<file path="src/rtl/uart_baud_gen_if.sv">
// uart_baud_gen_if: control inputs and tick outputs of the fractional baud generator.
interface uart_baud_gen_if #(
    parameter int DIV_W  = 16,
    parameter int FRAC_W = 4,
    parameter int OVS    = 16
);
    logic                    i_en;
    logic                    i_sync;
    logic                    i_div_wr;
    logic [DIV_W-1:0]        i_div_int;
    logic [FRAC_W-1:0]       i_div_frac;
    logic                    o_div_pending;
    logic                    o_ovs_tick;
    logic                    o_bit_tick;
    logic                    o_mid_tick;
    logic [$clog2(OVS)-1:0]  o_ovs_idx;

    modport master (
        output i_en, i_sync, i_div_wr, i_div_int, i_div_frac,
        input  o_div_pending, o_ovs_tick, o_bit_tick, o_mid_tick, o_ovs_idx
    );

    modport slave (
        input  i_en, i_sync, i_div_wr, i_div_int, i_div_frac,
        output o_div_pending, o_ovs_tick, o_bit_tick, o_mid_tick, o_ovs_idx
    );
endinterface

</file>
<file path="src/rtl/uart_baud_gen.sv">
// uart_baud_gen: fractional oversample/bit/mid-bit tick generator with staged divisor updates.
module uart_baud_gen #(
    parameter int DIV_W    = 16,
    parameter int FRAC_W   = 4,
    parameter int OVS      = 16,
    parameter int DEF_DIV  = 27,
    parameter int DEF_FRAC = 2
) (
    input logic            i_clk,
    input logic            i_rst,
    uart_baud_gen_if.slave bus
);
    localparam int IW = $clog2(OVS);
    localparam int CW = DIV_W + 1;

    logic [DIV_W-1:0]  div_int_q, div_int_d, stg_int_q, stg_int_d;
    logic [FRAC_W-1:0] div_frac_q, div_frac_d, stg_frac_q, stg_frac_d, acc_q, acc_d;
    logic              carry_q, carry_d, pend_q, pend_d;
    logic [CW-1:0]     cnt_q, cnt_d, len;
    logic [IW-1:0]     idx_q, idx_d;
    logic              ovs_q, ovs_d, bit_q, bit_d, mid_q, mid_d;
    logic              run, tick, bit_evt, apply, clr_acc;

    // sync and disable both restart the phase and double as divisor apply points
    always_comb begin
        len        = (div_int_q < DIV_W'(2) ? CW'(2) : CW'(div_int_q)) + CW'(carry_q);
        run        = bus.i_en && !bus.i_sync;
        tick       = run && cnt_q == len - CW'(1);
        bit_evt    = tick && idx_q == IW'(OVS - 1);
        apply      = !run || bit_evt;
        clr_acc    = !run || (bit_evt && pend_q);
        cnt_d      = (run && !tick) ? cnt_q + CW'(1) : '0;
        idx_d      = run ? idx_q + IW'(tick) : '0;
        {carry_d, acc_d} = clr_acc ? '0
                         : tick ? {1'b0, acc_q} + {1'b0, div_frac_q}
                         : {carry_q, acc_q};
        ovs_d      = tick;
        bit_d      = bit_evt;
        mid_d      = tick && idx_q == IW'(OVS / 2 - 1);
        div_int_d  = apply ? stg_int_q : div_int_q;
        div_frac_d = apply ? stg_frac_q : div_frac_q;
        stg_int_d  = bus.i_div_wr ? bus.i_div_int : stg_int_q;
        stg_frac_d = bus.i_div_wr ? bus.i_div_frac : stg_frac_q;
        pend_d     = bus.i_div_wr || (pend_q && !apply);
    end

    always_ff @(posedge i_clk) begin
        if (i_rst) begin
            div_int_q  <= DIV_W'(DEF_DIV);
            div_frac_q <= FRAC_W'(DEF_FRAC);
            stg_int_q  <= DIV_W'(DEF_DIV);
            stg_frac_q <= FRAC_W'(DEF_FRAC);
            pend_q     <= 1'b0;
            cnt_q      <= '0;
            acc_q      <= '0;
            carry_q    <= 1'b0;
            idx_q      <= '0;
            ovs_q      <= 1'b0;
            bit_q      <= 1'b0;
            mid_q      <= 1'b0;
        end else begin
            div_int_q  <= div_int_d;
            div_frac_q <= div_frac_d;
            stg_int_q  <= stg_int_d;
            stg_frac_q <= stg_frac_d;
            pend_q     <= pend_d;
            cnt_q      <= cnt_d;
            acc_q      <= acc_d;
            carry_q    <= carry_d;
            idx_q      <= idx_d;
            ovs_q      <= ovs_d;
            bit_q      <= bit_d;
            mid_q      <= mid_d;
        end
    end

    assign bus.o_div_pending = pend_q;
    assign bus.o_ovs_tick    = ovs_q;
    assign bus.o_bit_tick    = bit_q;
    assign bus.o_mid_tick    = mid_q;
    assign bus.o_ovs_idx     = idx_q;
endmodule

</file>
<file path="src/flat_wrapper.sv">
// flat-port wrapper written by rule: the top's interface ports become plain ports
module uart_baud_gen_flat 
#(
    parameter int DIV_W    = 16,
    parameter int FRAC_W   = 4,
    parameter int OVS      = 16,
    parameter int DEF_DIV  = 27,
    parameter int DEF_FRAC = 2
)
  (i_clk, i_rst, bus_i_en, bus_i_sync, bus_i_div_wr, bus_i_div_int, bus_i_div_frac, bus_o_div_pending, bus_o_ovs_tick, bus_o_bit_tick, bus_o_mid_tick, bus_o_ovs_idx);
  uart_baud_gen_if #(.DIV_W(DIV_W), .FRAC_W(FRAC_W), .OVS(OVS)) bus_i ();
  input logic i_clk;
  input logic i_rst;
  input wire logic [$bits(bus_i.i_en)-1:0] bus_i_en;
  input wire logic [$bits(bus_i.i_sync)-1:0] bus_i_sync;
  input wire logic [$bits(bus_i.i_div_wr)-1:0] bus_i_div_wr;
  input wire logic [$bits(bus_i.i_div_int)-1:0] bus_i_div_int;
  input wire logic [$bits(bus_i.i_div_frac)-1:0] bus_i_div_frac;
  output wire logic [$bits(bus_i.o_div_pending)-1:0] bus_o_div_pending;
  output wire logic [$bits(bus_i.o_ovs_tick)-1:0] bus_o_ovs_tick;
  output wire logic [$bits(bus_i.o_bit_tick)-1:0] bus_o_bit_tick;
  output wire logic [$bits(bus_i.o_mid_tick)-1:0] bus_o_mid_tick;
  output wire logic [$bits(bus_i.o_ovs_idx)-1:0] bus_o_ovs_idx;
  assign bus_i.i_en = bus_i_en;
  assign bus_i.i_sync = bus_i_sync;
  assign bus_i.i_div_wr = bus_i_div_wr;
  assign bus_i.i_div_int = bus_i_div_int;
  assign bus_i.i_div_frac = bus_i_div_frac;
  assign bus_o_div_pending = bus_i.o_div_pending;
  assign bus_o_ovs_tick = bus_i.o_ovs_tick;
  assign bus_o_bit_tick = bus_i.o_bit_tick;
  assign bus_o_mid_tick = bus_i.o_mid_tick;
  assign bus_o_ovs_idx = bus_i.o_ovs_idx;
  uart_baud_gen #(.DIV_W(DIV_W), .FRAC_W(FRAC_W), .OVS(OVS), .DEF_DIV(DEF_DIV), .DEF_FRAC(DEF_FRAC)) u_core (.i_clk(i_clk), .i_rst(i_rst), .bus(bus_i));
endmodule
</file>
<file path="config.mk">
export PLATFORM = asap7
export DESIGN_NAME = uart_baud_gen_flat
export DESIGN_NICKNAME = d
export VERILOG_FILES = /design/src/rtl/uart_baud_gen_if.sv /design/src/rtl/uart_baud_gen.sv /design/src/flat_wrapper.sv
export SDC_FILE = /design/constraint.sdc
export NUM_CORES = 1
export LEC_CHECK = 0
export BUFFER_PORTS_ARGS = -buffer_cell BUFx2_ASAP7_75t_R
export CORE_UTILIZATION = 60
export CORNER = TC
export DETAILED_ROUTE_END_ITERATION = 6
export GPL_ROUTABILITY_DRIVEN = 1
export PLACE_DENSITY = 0.87
export SLEW_MARGIN = 25
export SYNTH_ARGS = -nofsm -noshare
export SYNTH_HDL_FRONTEND = slang
export SYNTH_SLANG_ARGS = --single-unit
</file>
<file path="constraint.sdc">
# times in ps, capacitances in fF
create_clock -name i_clk -period 520 [get_ports i_clk]
set_input_delay 26 -clock i_clk [delete_from_list [all_inputs] [get_ports i_clk]]
set_output_delay 26 -clock i_clk [all_outputs]
set_load 2 [all_outputs]
</file>
### Yosys cells after proc, flatten, opt, wreduce, memory -nomap -nowiden

Index checks and enable logic that the tools add are counted.

| storage, ports and cells | value |
|---|---|
| bits of input ports | 25 |
| flip-flop bits (word level) | 70 |
| logic and storage cells | 41 |

| cells by class | value |
|---|---|
| bitwise logic cells | 2 |
| reduce and logical (&&, ||, !) cells | 17 |
| multiplexer cells | 1 |
| equal/unequal tests | 3 |
| magnitude comparators | 1 |
| add/subtract/negate cells | 5 |

Operator list:

| kind | count |
|---|---|
| $add A17 B1 Y17 | 1 |
| $add A17 B1 Y17 const B | 1 |
| $eq A17 B17 Y1 | 1 |
| $sub A17 B1 Y17 const B | 1 |
| $lt A16 B2 Y1 const B | 1 |
| $mux W16 | 1 |
| $logic_and A1 B1 Y1 | 7 |
| $reduce_or A2 Y1 | 3 |
| $add A4 B4 Y5 | 1 |
| $add A4 B1 Y4 | 1 |
| $eq A4 B3 Y1 const B | 1 |
| $eq A4 B4 Y1 const B | 1 |
| $logic_not A1 Y1 | 4 |
| $logic_or A1 B1 Y1 | 3 |
| $not A1 Y1 | 2 |

### Logic depth before layout (Yosys ltp)

Gate-level depths: netlist (run 1).

| logic depth | value |
|---|---|
| depth after elaboration | 11 |
| gate-level depth with buffers | 11 |
| depth with buffers taken out | 9 |

### Worst setup path before layout (run 1)

No wires, ideal clock.

| path | value |
|---|---|
| path kind | reg2reg |
| from | reg u_core.cnt_q[3] |
| to | reg u_core.cnt_q[16] |
| arrival time | 407.6 ps |
| period minus slack after synthesis | 421.8 ps |
| cell stages (with the launch flop) | 10 |
| setup slack | 98.2 ps |
| required time | 505.7 ps |
| cell sequence | DFFHQNx1 -> OR5x1 -> OR3x1 -> OR3x1 -> OR2x2 -> OR3x1 -> OR3x1 -> OR3x1 -> XOR2x2 -> AND2x4 |

| on the way | value |
|---|---|
| word-level cells in the longest chain between the ends | 6 |
| elaborated cells between the ends (all ways) | 7 |

RTL lines:

| element | RTL line | text |
|---|---|---|
| from (decl) | uart_baud_gen.sv:19 | `logic [CW-1:0] cnt_q, cnt_d, len;` |
| from (signal assigned) | uart_baud_gen.sv:67 | `cnt_q <= cnt_d;` |
| parallel branches: the longest is 6 deep, another holds $add A17 B1 Y17 | -- |  |

Parallel ways; which one is timed is not known.
A chain may end at the register's enable or synchronous reset.

### Final worst setup path (run 1)

| path | value |
|---|---|
| from | reg u_core.div_int_q[4] |
| to | reg u_core.div_int_q[15] |

| on the way | value |
|---|---|
| word-level cells in the longest chain between the ends | 8 |

RTL lines:

| element | RTL line | text |
|---|---|---|
| from (decl) | uart_baud_gen.sv:16 | `logic [DIV_W-1:0] div_int_q, div_int_d, stg_int_q, stg_int_d;` |
| from (signal assigned) | uart_baud_gen.sv:49 | `div_int_q <= DIV_W'(DEF_DIV);` |
| from (signal assigned) | uart_baud_gen.sv:62 | `div_int_q <= div_int_d;` |
| $lt A16 B2 Y1 | uart_baud_gen.sv:26 | `len = (div_int_q < DIV_W'(2) ? CW'(2) : CW'(div_int_q)) + CW'(carry_q);` |
| $mux W16 (*) | uart_baud_gen.sv:26 |  |
| $add A17 B1 Y17 (*) | uart_baud_gen.sv:26 |  |
| $sub A17 B1 Y17 (*) | uart_baud_gen.sv:28 | `tick = run && cnt_q == len - CW'(1);` |
| $eq A17 B17 Y1 (*) | uart_baud_gen.sv:28 |  |
| $logic_and A1 B1 Y1 (*) | uart_baud_gen.sv:28 |  |
| $logic_and A1 B1 Y1 (*) | uart_baud_gen.sv:29 | `bit_evt = tick && idx_q == IW'(OVS - 1);` |
| $logic_or A1 B1 Y1 (*) | uart_baud_gen.sv:30 | `apply = !run \|\| bit_evt;` |

Mark *: on every way between the ends. The rest lies on a longest branch, timed or not.

==> results of run 1 <==
## placed cells by master, fill, tap and decap left out, types with 8 or more instances in the layout
cell	netlist	layout
OR4x1	8	8
AND2x2	13	13
NAND2x1	41	41
AO21x1	8	8
OAI21x1	11	11
XOR2x2	10	10
OR3x1	12	12
XNOR2x2	12	12
AOI211x1	20	20
DFFHQNx1	70	70
OR2x2	14	14
AND3x1	31	31
OA211x2	35	35
BUFx2	17	78
INVx1	44	44
NOR2x1	10	10
## through the flow
stage,utilization,instance area (um2),total power [mW]
after floorplan,-,54.6,0.208
after global placement,0.641,57.6,0.213
after detailed placement,0.641,57.6,0.214
after CTS,0.685,61.6,0.321
after global routing,0.693,62.2,0.330
final,0.693,62.2,0.322
## cell usage after synthesis (3+ instances only)
cell type | n | area [um2]
AO32x1 | 7 | 0.816
NOR2x1 | 10 | 0.875
NAND2x1 | 41 | 3.59
OAI21x1 | 11 | 1.28
OR5x1 | 3 | 0.350
XOR2x2 | 10 | 1.60
OA211x2 | 35 | 4.08
OR3x1 | 12 | 1.05
AND2x2 | 13 | 1.14
AOI211x1 | 20 | 3.50
OR2x2 | 14 | 1.22
AND5x1 | 3 | 0.350
BUFx6f | 3 | 0.437
AND2x4 | 3 | 0.437
OA21x2 | 4 | 0.408
BUFx2 | 17 | 1.24
FAx1 | 3 | 0.612
XNOR2x2 | 12 | 1.92
DFFHQNx1 | 70 | 20.4
OR4x1 | 8 | 0.816
INVx1 | 44 | 1.92
AND3x1 | 31 | 2.71
AO21x1 | 8 | 0.700
AND4x1 | 7 | 0.714
## per-layer routing
layer	vias to the layer above	share of wire	track usage
M1	1527	-	-
M2	2002	0.37	0.196
M3	227	0.52	0.178
M4	41	0.084	0.0269
M5	0	0.029	0.0260
M6	0	0	0
M7	-	0	0
## flip-flops by register name, indices dropped and copies added (netlist names), 4 cells and up
signal                flops
u_core.stg_frac_q         4
u_core.cnt_q             17
u_core.div_int_q         16
u_core.stg_int_q         16
u_core.acc_q              4
u_core.div_frac_q         4
u_core.bus.o_ovs_idx      4
## area by class of cell
cell class / count / area share
multi-input combinational: 268 / 0.491
sequential: 70 / 0.328
timing repair buffer: 73 / 0.0865
tap: 70 / 0.0328
inverter: 44 / 0.0309
clock buffer: 10 / 0.0176
clock inverter: 6 / 0.0134
## logic make-up (layout without fill, tap and decap cells)
logic type      after synthesis  in the layout  synth area share
simple gates                154            154             0.275
xor+xnor                     23             23            0.0678
buf+inv                      65            133            0.0675
compound gates               88             88             0.204
flops                        70             70             0.374
fa+ha+maj                     3              3            0.0112
## worst paths after layout
kind,from,end,slack (ps),cells past startpoint
max,u_core.div_int_q[4]$_SDFFE_PP1P_,u_core.div_int_q[15]$_SDFFE_PP0P_,18,9
min,bus_i_en,u_core.bus.o_ovs_idx[3]$_SDFF_PP0_,6,3
max reg2reg,u_core.div_int_q[4]$_SDFFE_PP1P_,u_core.div_int_q[15]$_SDFFE_PP0P_,18,9
min reg2reg,u_core.stg_int_q[9]$_SDFFE_PP0P_,u_core.div_int_q[9]$_SDFFE_PP0P_,52,1
## power breakdown
group | internal, mW | switching, mW | total [mW]
registers | 0.164 | 0.00636 | 0.171
logic | 0.0224 | 0.0186 | 0.0411
clock network | 0.0438 | 0.0664 | 0.110
total | 0.231 | 0.0914 | 0.322
## worst max-delay path, stage by stage, from the launching register on
cell and delay, ps:
DFFHQNx1 83, AND4x2 51, AND5x2 64, OR2x2 33, AO32x1 26, AND4x1 31, AND5x2 42, NAND3x2 31
OAI21x1 80, AOI211x1 45
==> qor.txt, run 1 <==
status: completed
Worst Path Class, Setup: flop to flop
skew final: 7.39 ps
post-cts sizing count: 0
Worst Path Required: 578 ps
CTS Sinks: 70
final std cells w/o fill: 541
# Post-CTS Setup Buffers: 0
unrepaired setup endpoints after global routing: false
Routability Congestion: 0.573
TritonCTS Buffers: 9
Buffers on Ports: 32
Worst-path clk slew: 41 ps
Core Rows: 35
Final Hold Slack: 6.25 ps
period utilisation layout: 0.965
max_slew headroom: 0.426
Fmax achieved: 1990 MHz
via density per instance: 7.02
multi-input logic area: 30.5 um2
Hold Path Class: input port to flop
Worst Tran Pin Value: 184 ps
pre-CTS setup slack: 31.0 ps
routed len/inst: 1.73 um
# H-tree levels: 3
Ys Warns: 1
max-slew violations: 0
DRC violations left: 0
Mapped Avg Cell Area: 0.136 um2
worst skew pair latency: 68 ps
Worst Setup Start Kind: flop
Placed Cells incl. Taps: 488
largest net degree at the start of global routing: 41
CP max FO: 15
Worst Setup End Kind: flop
Final Critical Period: 502 ps
hpwl dp: 670 um
total gr overflow: 0
Setup WS post-layout: 18.4 ps
Syn Nets: 431
Synth async-reset ratio: 0
Synth Flop Type: DFFHQNx1
core box area: 89.8 um2
vias: 3797
full die area: 133 um2
Synth-to-Final Area Change: 13.9%
M2 WL: 344 um
root buf cell: BUFx2
sequential element share of the synthesized area: 0.374
hold_buf cts: 28
Longest Clk Path Bufs: 2
Max Cap Viol: 0
Initial Util: 0.608
# nets final: 494
endpoints failing setup: 0
GRT Overall Usage: 0.0878
Worst EP arrival: 560 ps
Reg area: 20.4 um2
Synth Instances: 403
n_diodes: 0
Seq cells post-synth: 70
Worst VDD drop: 2.14 mV
CTS tree: built
TNS Setup: 0 ps
first-pass GRT wire length: 1560 um
Hold Violations, Final: 0
first drt pass iteration count: 4
Distinct cells, synth: 36
Chip Height: 11.5 um
PD cells: 5180 nW/um2
Final ANT Viol Nets: 0
final wirelength: 936 um
leak pwr: 53.3 nW
Iter 0 DRT Violations: 136
routed wl M4: 79 um
Filler cells: 413
vias in the first global route: 3542
synthesized area: 54.6 um2
# IOs: 33
share of layout cells above drive strength 1: 0.401
die width: 11.5 um
M3 wire len: 483 um
No activity file was read; power rests on OpenSTA's default activity.
==> run 2, diff against run 1 <==
==> constraint.sdc (replaced) <==
# times in ps, capacitances in fF
create_clock -name i_clk -period 490 [get_ports i_clk]
set_input_delay 24.5 -clock i_clk [delete_from_list [all_inputs] [get_ports i_clk]]
set_output_delay 24.5 -clock i_clk [all_outputs]
set_load 2 [all_outputs]
==> run 2 against run 1 <==
Wire length grew 8.1%. Combinational power up 11%. Cell area up 2.4%. Maximum frequency grew 3.9%. Non-clock buffer count rose by 9. Die area unchanged. Critical endpoint unchanged. Largest cell class unchanged. Largest power group unchanged.
==> qor.txt, run 2 (same netlist as run 1, synthesis figures left out) <==
status: completed (unchanged)
vias in the first global route: 3753 (was 3542)
CP max FO: 18 (was 15)
CTS Sinks: 70 (unchanged)
Worst Setup End Kind: flop (unchanged)
routed wl M4: 87 um (was 79 um)
CP max stage cell: DFFHQNx1 (unchanged)
total gr overflow: 0 (unchanged)
CTS tree: built (unchanged)
sequential power share: 0.472 (was 0.530)
Logic pwr share: 0.119 (was 0.127)
largest net degree at the start of global routing: 41 (unchanged)
Largest register FFs: 17 (unchanged)
leak pwr: 56.2 nW (was 53.3 nW)
cell mode on critical path: AND5x2 (unchanged)
first-pass GRT wire length: 1680 um (was 1560 um)
M3 wire len: 533 um (was 483 um)
largest reg by FF count: u_core.cnt_q (unchanged)
# IOs: 33 (unchanged)
hpwl dp: 686 um (was 670 um)
Routability Congestion: 0.550 (was 0.573)
Buffers on Ports: 32 (unchanged)
n_diodes: 0 (unchanged)
Worst Path Class, Setup: flop to flop (unchanged)
Fmax achieved: 2070 MHz (was 1990 MHz)
via density per instance: 7.11 (was 7.02)
Worst-path clk slew: 41 ps (about the same)
core box area: 89.8 um2 (unchanged)
M2 WL: 363 um (was 344 um)
Hold Violations, Final: 0 (unchanged)
Iter 0 DRT Violations: 122 (was 136)
# H-tree levels: 3 (unchanged)
routed len/inst: 1.84 um (was 1.73 um)
skew final: 7.28 ps (was 7.39 ps)
Hold Path Class: input port to flop (unchanged)
share of layout cells above drive strength 1: 0.413 (was 0.401)
Synth-to-Final Area Change: 16.6% (was 13.9%)
first drt pass iteration count: 4 (unchanged)
period utilisation layout: 0.985 (was 0.965)
total power: 0.383 mW (was 0.322 mW)
final wirelength: 1010 um (was 936 um)
CP cell instances: AND4x2 > AND5x2 > OR2x2 > AO32x1 > AND4x1 > AND5x2 > NAND3x2 > BUFx3 > OA211x2 > AOI211x1 (was AND4x2 > AND5x2 > OR2x2 > AO32x1 > AND4x1 > AND5x2 > NAND3x2 > OAI21x1 > AOI211x1)
TritonCTS Buffers: 9 (unchanged)
Longest Clk Path Bufs: 2 (unchanged)
CP Buf/Inv Count: 1 (was 0)
# nets final: 503 (was 494)
clock share of power: 0.409 (was 0.342)
root buf cell: BUFx2 (unchanged)
Max Cap Viol: 0 (unchanged)
Psw: 0.0992 mW (was 0.0914 mW)
Worst Path Required: 540 ps (was 578 ps)
GRT Overall Usage: 0.0954 (was 0.0878)
Top Registers: u_core.cnt_q x17, u_core.div_int_q x16, u_core.stg_int_q x16 (unchanged)
DRC violations left: 0 (unchanged)
most common cell after layout, fill and taps aside: BUFx2 (unchanged)
TNS Setup: 0 ps (unchanged)
Chip Height: 11.5 um (unchanged)
Worst VDD drop: 3.13 mV (was 2.14 mV)
sw frac: 0.259 (was 0.284)
multi-input logic area: 30.5 um2 (unchanged)
max-slew violations: 0 (unchanged)
vias: 3909 (was 3797)
Initial Util: 0.608 (unchanged)
Int Pwr: 0.284 mW (was 0.231 mW)
Filler cells: 395 (was 413)
Worst Setup Start Kind: flop (unchanged)
most frequent cells in the layout: 78 x BUFx2, 70 x DFFHQNx1, 44 x INVx1 (unchanged)
worst skew pair latency: 68 ps (about the same)
Reg area: 20.4 um2 (unchanged)
PD cells: 6010 nW/um2 (was 5180 nW/um2)
Worst EP arrival: 533 ps (was 560 ps)
Core Rows: 35 (unchanged)
Worst Tran Pin Value: 190 ps (was 184 ps)
Final ANT Viol Nets: 0 (unchanged)
unrepaired setup endpoints after global routing: false (unchanged)
slowest cell delay on critical path: 80 ps (was 83 ps)
die width: 11.5 um (unchanged)
Final Critical Period: 483 ps (was 502 ps)
endpoints failing setup: 0 (unchanged)
full die area: 133 um2 (unchanged)
CP top delay family: simple AND/OR/NAND/NOR gates (unchanged)
max_slew headroom: 0.407 (was 0.426)
[run 2: cell count changes in the layout (fill, tap and decap cells not counted), sizes merged]
cell  delta
BUF     +11
INV      -2
[run 2: worst paths after layout]
kind | from | to | slack (ps) | cells past startpoint
setup / recovery | u_core.div_int_q[2]$_SDFFE_PP0P_ | u_core.div_int_q[15]$_SDFFE_PP0P_ | 7 | 10
hold / removal | bus_i_en | u_core.bus.o_ovs_idx[3]$_SDFF_PP0_ | 5 | 3
setup reg to reg | u_core.div_int_q[2]$_SDFFE_PP0P_ | u_core.div_int_q[15]$_SDFFE_PP0P_ | 7 | 10
hold reg to reg | u_core.stg_frac_q[3]$_SDFFE_PP0P_ | u_core.div_frac_q[3]$_SDFFE_PP0P_ | 52 | 1
[run 2: metal layers]
metal,global-route usage,vias up,share of wire
M5,0.0251,0,0.027
M7,0,-,0
M6,0,0,0
M2,0.197,2081,0.36
M1,-,1545,-
M4,0.0296,45,0.086
M3,0.209,238,0.53
[run 2: power groups by stage]
stage / registers, mW / clock network [mW] / logic, mW
6_report: 0.181 / 0.156 / 0.0456
5_1_grt: 0.181 / 0.161 / 0.0476
3_3_place_gp: 0.188 / 0 / 0.0391
3_5_place_dp: 0.188 / 0 / 0.0399
2_1_floorplan: 0.188 / 0 / 0.0327
4_1_cts: 0.181 / 0.157 / 0.0448
[run 2: worst min-delay path, delay by kind of cell]
kind | cells | cell delay (ps)
buf+inv | 1 | 17
simple gates | 2 | 51
[run 2: repair_timing]
action | in CTS | in global routing
endpoints found under the setup margin | 0 | 0
endpoints found under the hold margin | 21 | 0
resized for setup | 0 | 0
setup buffers | 0 | 0
hold buffers | 37 | 0
[run 2: final cells by class]
type	instances	share of cell area
Multi-Input combinational cell	268	0.479
Sequential cell	70	0.320
Timing Repair Buffer	82	0.0968
Tap cell	70	0.0320
Clock buffer	12	0.0309
Inverter	44	0.0302
Clock inverter	4	0.0103
[run 2: stage by stage]
step	instances	setup slack [ps]	utilization	instance area, um2	hold WS [ps]
final	550	7.18	0.709	63.7	5.45
after global routing	550	0.811	0.709	63.7	3.52
after CTS	550	19.0	0.709	63.7	4.32
after detailed placement	497	31.7	0.650	58.4	50.9
after global placement	497	38.6	0.650	58.4	50.2
after floorplan	403	68.2	-	54.6	31.5
==> run 3, diff against run 2 <==
--- a/config.mk
+++ b/config.mk
@@ -6,12 +6,11 @@
 export NUM_CORES = 1
 export LEC_CHECK = 0
 export BUFFER_PORTS_ARGS = -buffer_cell BUFx2_ASAP7_75t_R
-export CORE_UTILIZATION = 60
+export CORE_UTILIZATION = 61
 export CORNER = TC
 export DETAILED_ROUTE_END_ITERATION = 6
 export GPL_ROUTABILITY_DRIVEN = 1
-export PLACE_DENSITY = 0.87
-export SLEW_MARGIN = 25
+export PLACE_DENSITY = 0.89
 export SYNTH_ARGS = -nofsm -noshare
 export SYNTH_HDL_FRONTEND = slang
 export SYNTH_SLANG_ARGS = --single-unit
==> constraint.sdc (replaced) <==
# times in ps, capacitances in fF
create_clock -name i_clk -period 590 [get_ports i_clk]
set_input_delay 88.5 -clock i_clk [delete_from_list [all_inputs] [get_ports i_clk]]
set_output_delay 88.5 -clock i_clk [all_outputs]
set_load 2 [all_outputs]
==> run 3 against run 2 <==
Sequential share of layout area is 2.1 points higher. Power fell by 22%. Count of clock-buffer cells in the layout stayed put. Via count fell by 7.7%. First-iteration DRC count down 20%. Critical endpoint is now u_core.bus.o_div_pending$_SDFF_PP0_. Largest power group unchanged.
==> qor.txt, run 3 (same netlist as run 1, synthesis figures left out) <==
max-slew violations: 0 (unchanged)
full die area: 131 um2 (was 133 um2)
Worst-path clk slew: 41 ps (about the same)
Chip Height: 11.5 um (about the same)
die width: 11.5 um (about the same)
sequential power share: 0.506 (was 0.472)
root buf cell: BUFx2 (unchanged)
PD cells: 4990 nW/um2 (was 6010 nW/um2)
largest reg by FF count: u_core.cnt_q (unchanged)
Worst Tran Pin Value: 186 ps (was 190 ps)
CTS Sinks: 70 (unchanged)
Fmax achieved: 2040 MHz (was 2070 MHz)
sw frac: 0.267 (was 0.259)
worst skew pair latency: 67 ps (was 68 ps)
Buffers on Ports: 32 (unchanged)
# Post-CTS Setup Buffers: 0 (unchanged)
Max Cap Viol: 0 (unchanged)
status: completed (unchanged)
# IOs: 33 (unchanged)
largest net degree at the start of global routing: 41 (unchanged)
routed len/inst: 1.81 um (was 1.84 um)
Final ANT Viol Nets: 0 (unchanged)
TritonCTS Buffers: 9 (unchanged)
share of layout cells above drive strength 1: 0.347 (was 0.413)
final wirelength: 907 um (was 1010 um)
unrepaired setup endpoints after global routing: false (unchanged)
CP Buf/Inv Count: 1 (unchanged)
Iter 0 DRT Violations: 97 (was 122)
Synth-to-Final Area Change: 9.29% (was 16.6%)
skew final: 6.64 ps (was 7.28 ps)
Worst Setup Start Kind: flop (unchanged)
Filler cells: 416 (was 395)
GRT Overall Usage: 0.0865 (was 0.0954)
Hold Path Class: input port to flop (unchanged)
CP max stage cell: DFFHQNx1 (unchanged)
most frequent cells in the layout: 70 x DFFHQNx1, 44 x INVx1, 41 x NAND2x1, 41 x BUFx2, 35 x OA211x2 (was 78 x BUFx2, 70 x DFFHQNx1, 44 x INVx1)
cell mode on critical path: AND4x1 (was AND5x2)
hpwl dp: 685 um (was 686 um)
Longest Clk Path Bufs: 2 (unchanged)
period utilisation layout: 0.832 (was 0.985)
Top Registers: u_core.cnt_q x17, u_core.div_int_q x16, u_core.stg_int_q x16 (unchanged)
Initial Util: 0.633 (was 0.608)
# H-tree levels: 3 (unchanged)
core box area: 86.3 um2 (was 89.8 um2)
first drt pass iteration count: 3 (was 4)
total gr overflow: 0 (unchanged)
vias in the first global route: 3430 (was 3753)
CP cell instances: AND4x1 > AND5x2 > NOR2x1 > AO21x1 > OA211x2 > AND4x1 > NAND3x2 > BUFx3 > OR2x2 > AO32x1 (was AND4x2 > AND5x2 > OR2x2 > AO32x1 > AND4x1 > AND5x2 > NAND3x2 > BUFx3 > OA211x2 > AOI211x1)
Psw: 0.0797 mW (was 0.0992 mW)
hold_buf cts: 0 (was 37)
most common cell after layout, fill and taps aside: DFFHQNx1 (was BUFx2)
Worst Path Required: 641 ps (was 540 ps)
via density per instance: 7.21 (was 7.11)
leak pwr: 51.2 nW (was 56.2 nW)
Routability Congestion: 0.622 (was 0.550)
Worst VDD drop: 2.57 mV (was 3.13 mV)
CTS tree: built (unchanged)
slowest cell delay on critical path: 81 ps (was 80 ps)
placed inst area: 57.4 um2 (was 58.4 um2)
# nets final: 455 (was 503)
CP max FO: 33 (was 18)
DRC violations left: 0 (unchanged)
CP top delay family: simple AND/OR/NAND/NOR gates (unchanged)
Largest register FFs: 17 (unchanged)
Core Rows: 34 (was 35)
vias: 3607 (was 3909)
endpoints failing setup: 0 (unchanged)
n_diodes: 0 (unchanged)
Worst EP arrival: 542 ps (was 533 ps)
Hold Violations, Final: 0 (unchanged)
fin area: 59.7 um2 (was 63.7 um2)
clock share of power: 0.389 (was 0.409)
post-cts sizing count: 0 (unchanged)
first-pass GRT wire length: 1540 um (was 1680 um)
max_slew headroom: 0.419 (was 0.407)
Logic pwr share: 0.104 (was 0.119)
Worst Setup End Kind: flop (unchanged)
Int Pwr: 0.218 mW (was 0.284 mW)
TNS Setup: 0 ps (unchanged)
Worst Path Class, Setup: flop to flop (unchanged)
Final Critical Period: 491 ps (was 483 ps)
run 3: per-layer routing:
layer	up-vias	track usage	routed length [um]
M1	1449	-	-
M2	1957	0.196	347
M3	173	0.177	466
M4	28	0.0234	67
M5	0	0.0246	25
M6	0	0	0
M7	-	0	0
run 3: power groups by stage:
stage          registers [mW]  logic [mW]  clock network (mW)
2_1_floorplan           0.156      0.0271                   0
4_1_cts                 0.151      0.0311               0.116
6_report                0.151      0.0311               0.116
3_5_place_dp            0.157      0.0310                   0
5_1_grt                 0.151      0.0326               0.120
3_3_place_gp            0.157      0.0305                   0
run 3: final cells by class:
type                       instances  area, um2  area share
clock buffer                      12       1.65      0.0276
clock inverter                     4      0.700      0.0117
inverter                          44       1.92      0.0322
multi-input combinational        268       30.5       0.511
sequential                        70       20.4       0.342
tap                               68       1.98      0.0332
timing repair buffer              34       2.51      0.0420
run 3: metrics by stage:
step                       util  power, mW  instances  hold WS (ps)  setup WS, ps
after CTS                 0.692      0.298        500          36.2           111
after detailed placement  0.665      0.188        484          59.0           118
after global placement    0.665      0.187        484          58.4           128
final                     0.692      0.298        500          37.6          99.2
after floorplan               -      0.183        403          57.1           168
after global routing      0.692      0.304        500          35.0          89.7
run 3: path summary, 6_finish.rpt:
path | slack, ps | start | endpoint | cells after the start
worst max-delay path | 99 | u_core.div_int_q[7]$_SDFFE_PP0P_ | u_core.bus.o_div_pending$_SDFF_PP0_ | 10
worst min-delay path | 38 | bus_i_div_wr | u_core.bus.o_div_pending$_SDFF_PP0_ | 2
worst max register to register | 99 | u_core.div_int_q[7]$_SDFFE_PP0P_ | u_core.bus.o_div_pending$_SDFF_PP0_ | 10
worst min register to register | 55 | u_core.stg_frac_q[0]$_SDFFE_PP0P_ | u_core.div_frac_q[0]$_SDFFE_PP0P_ | 1
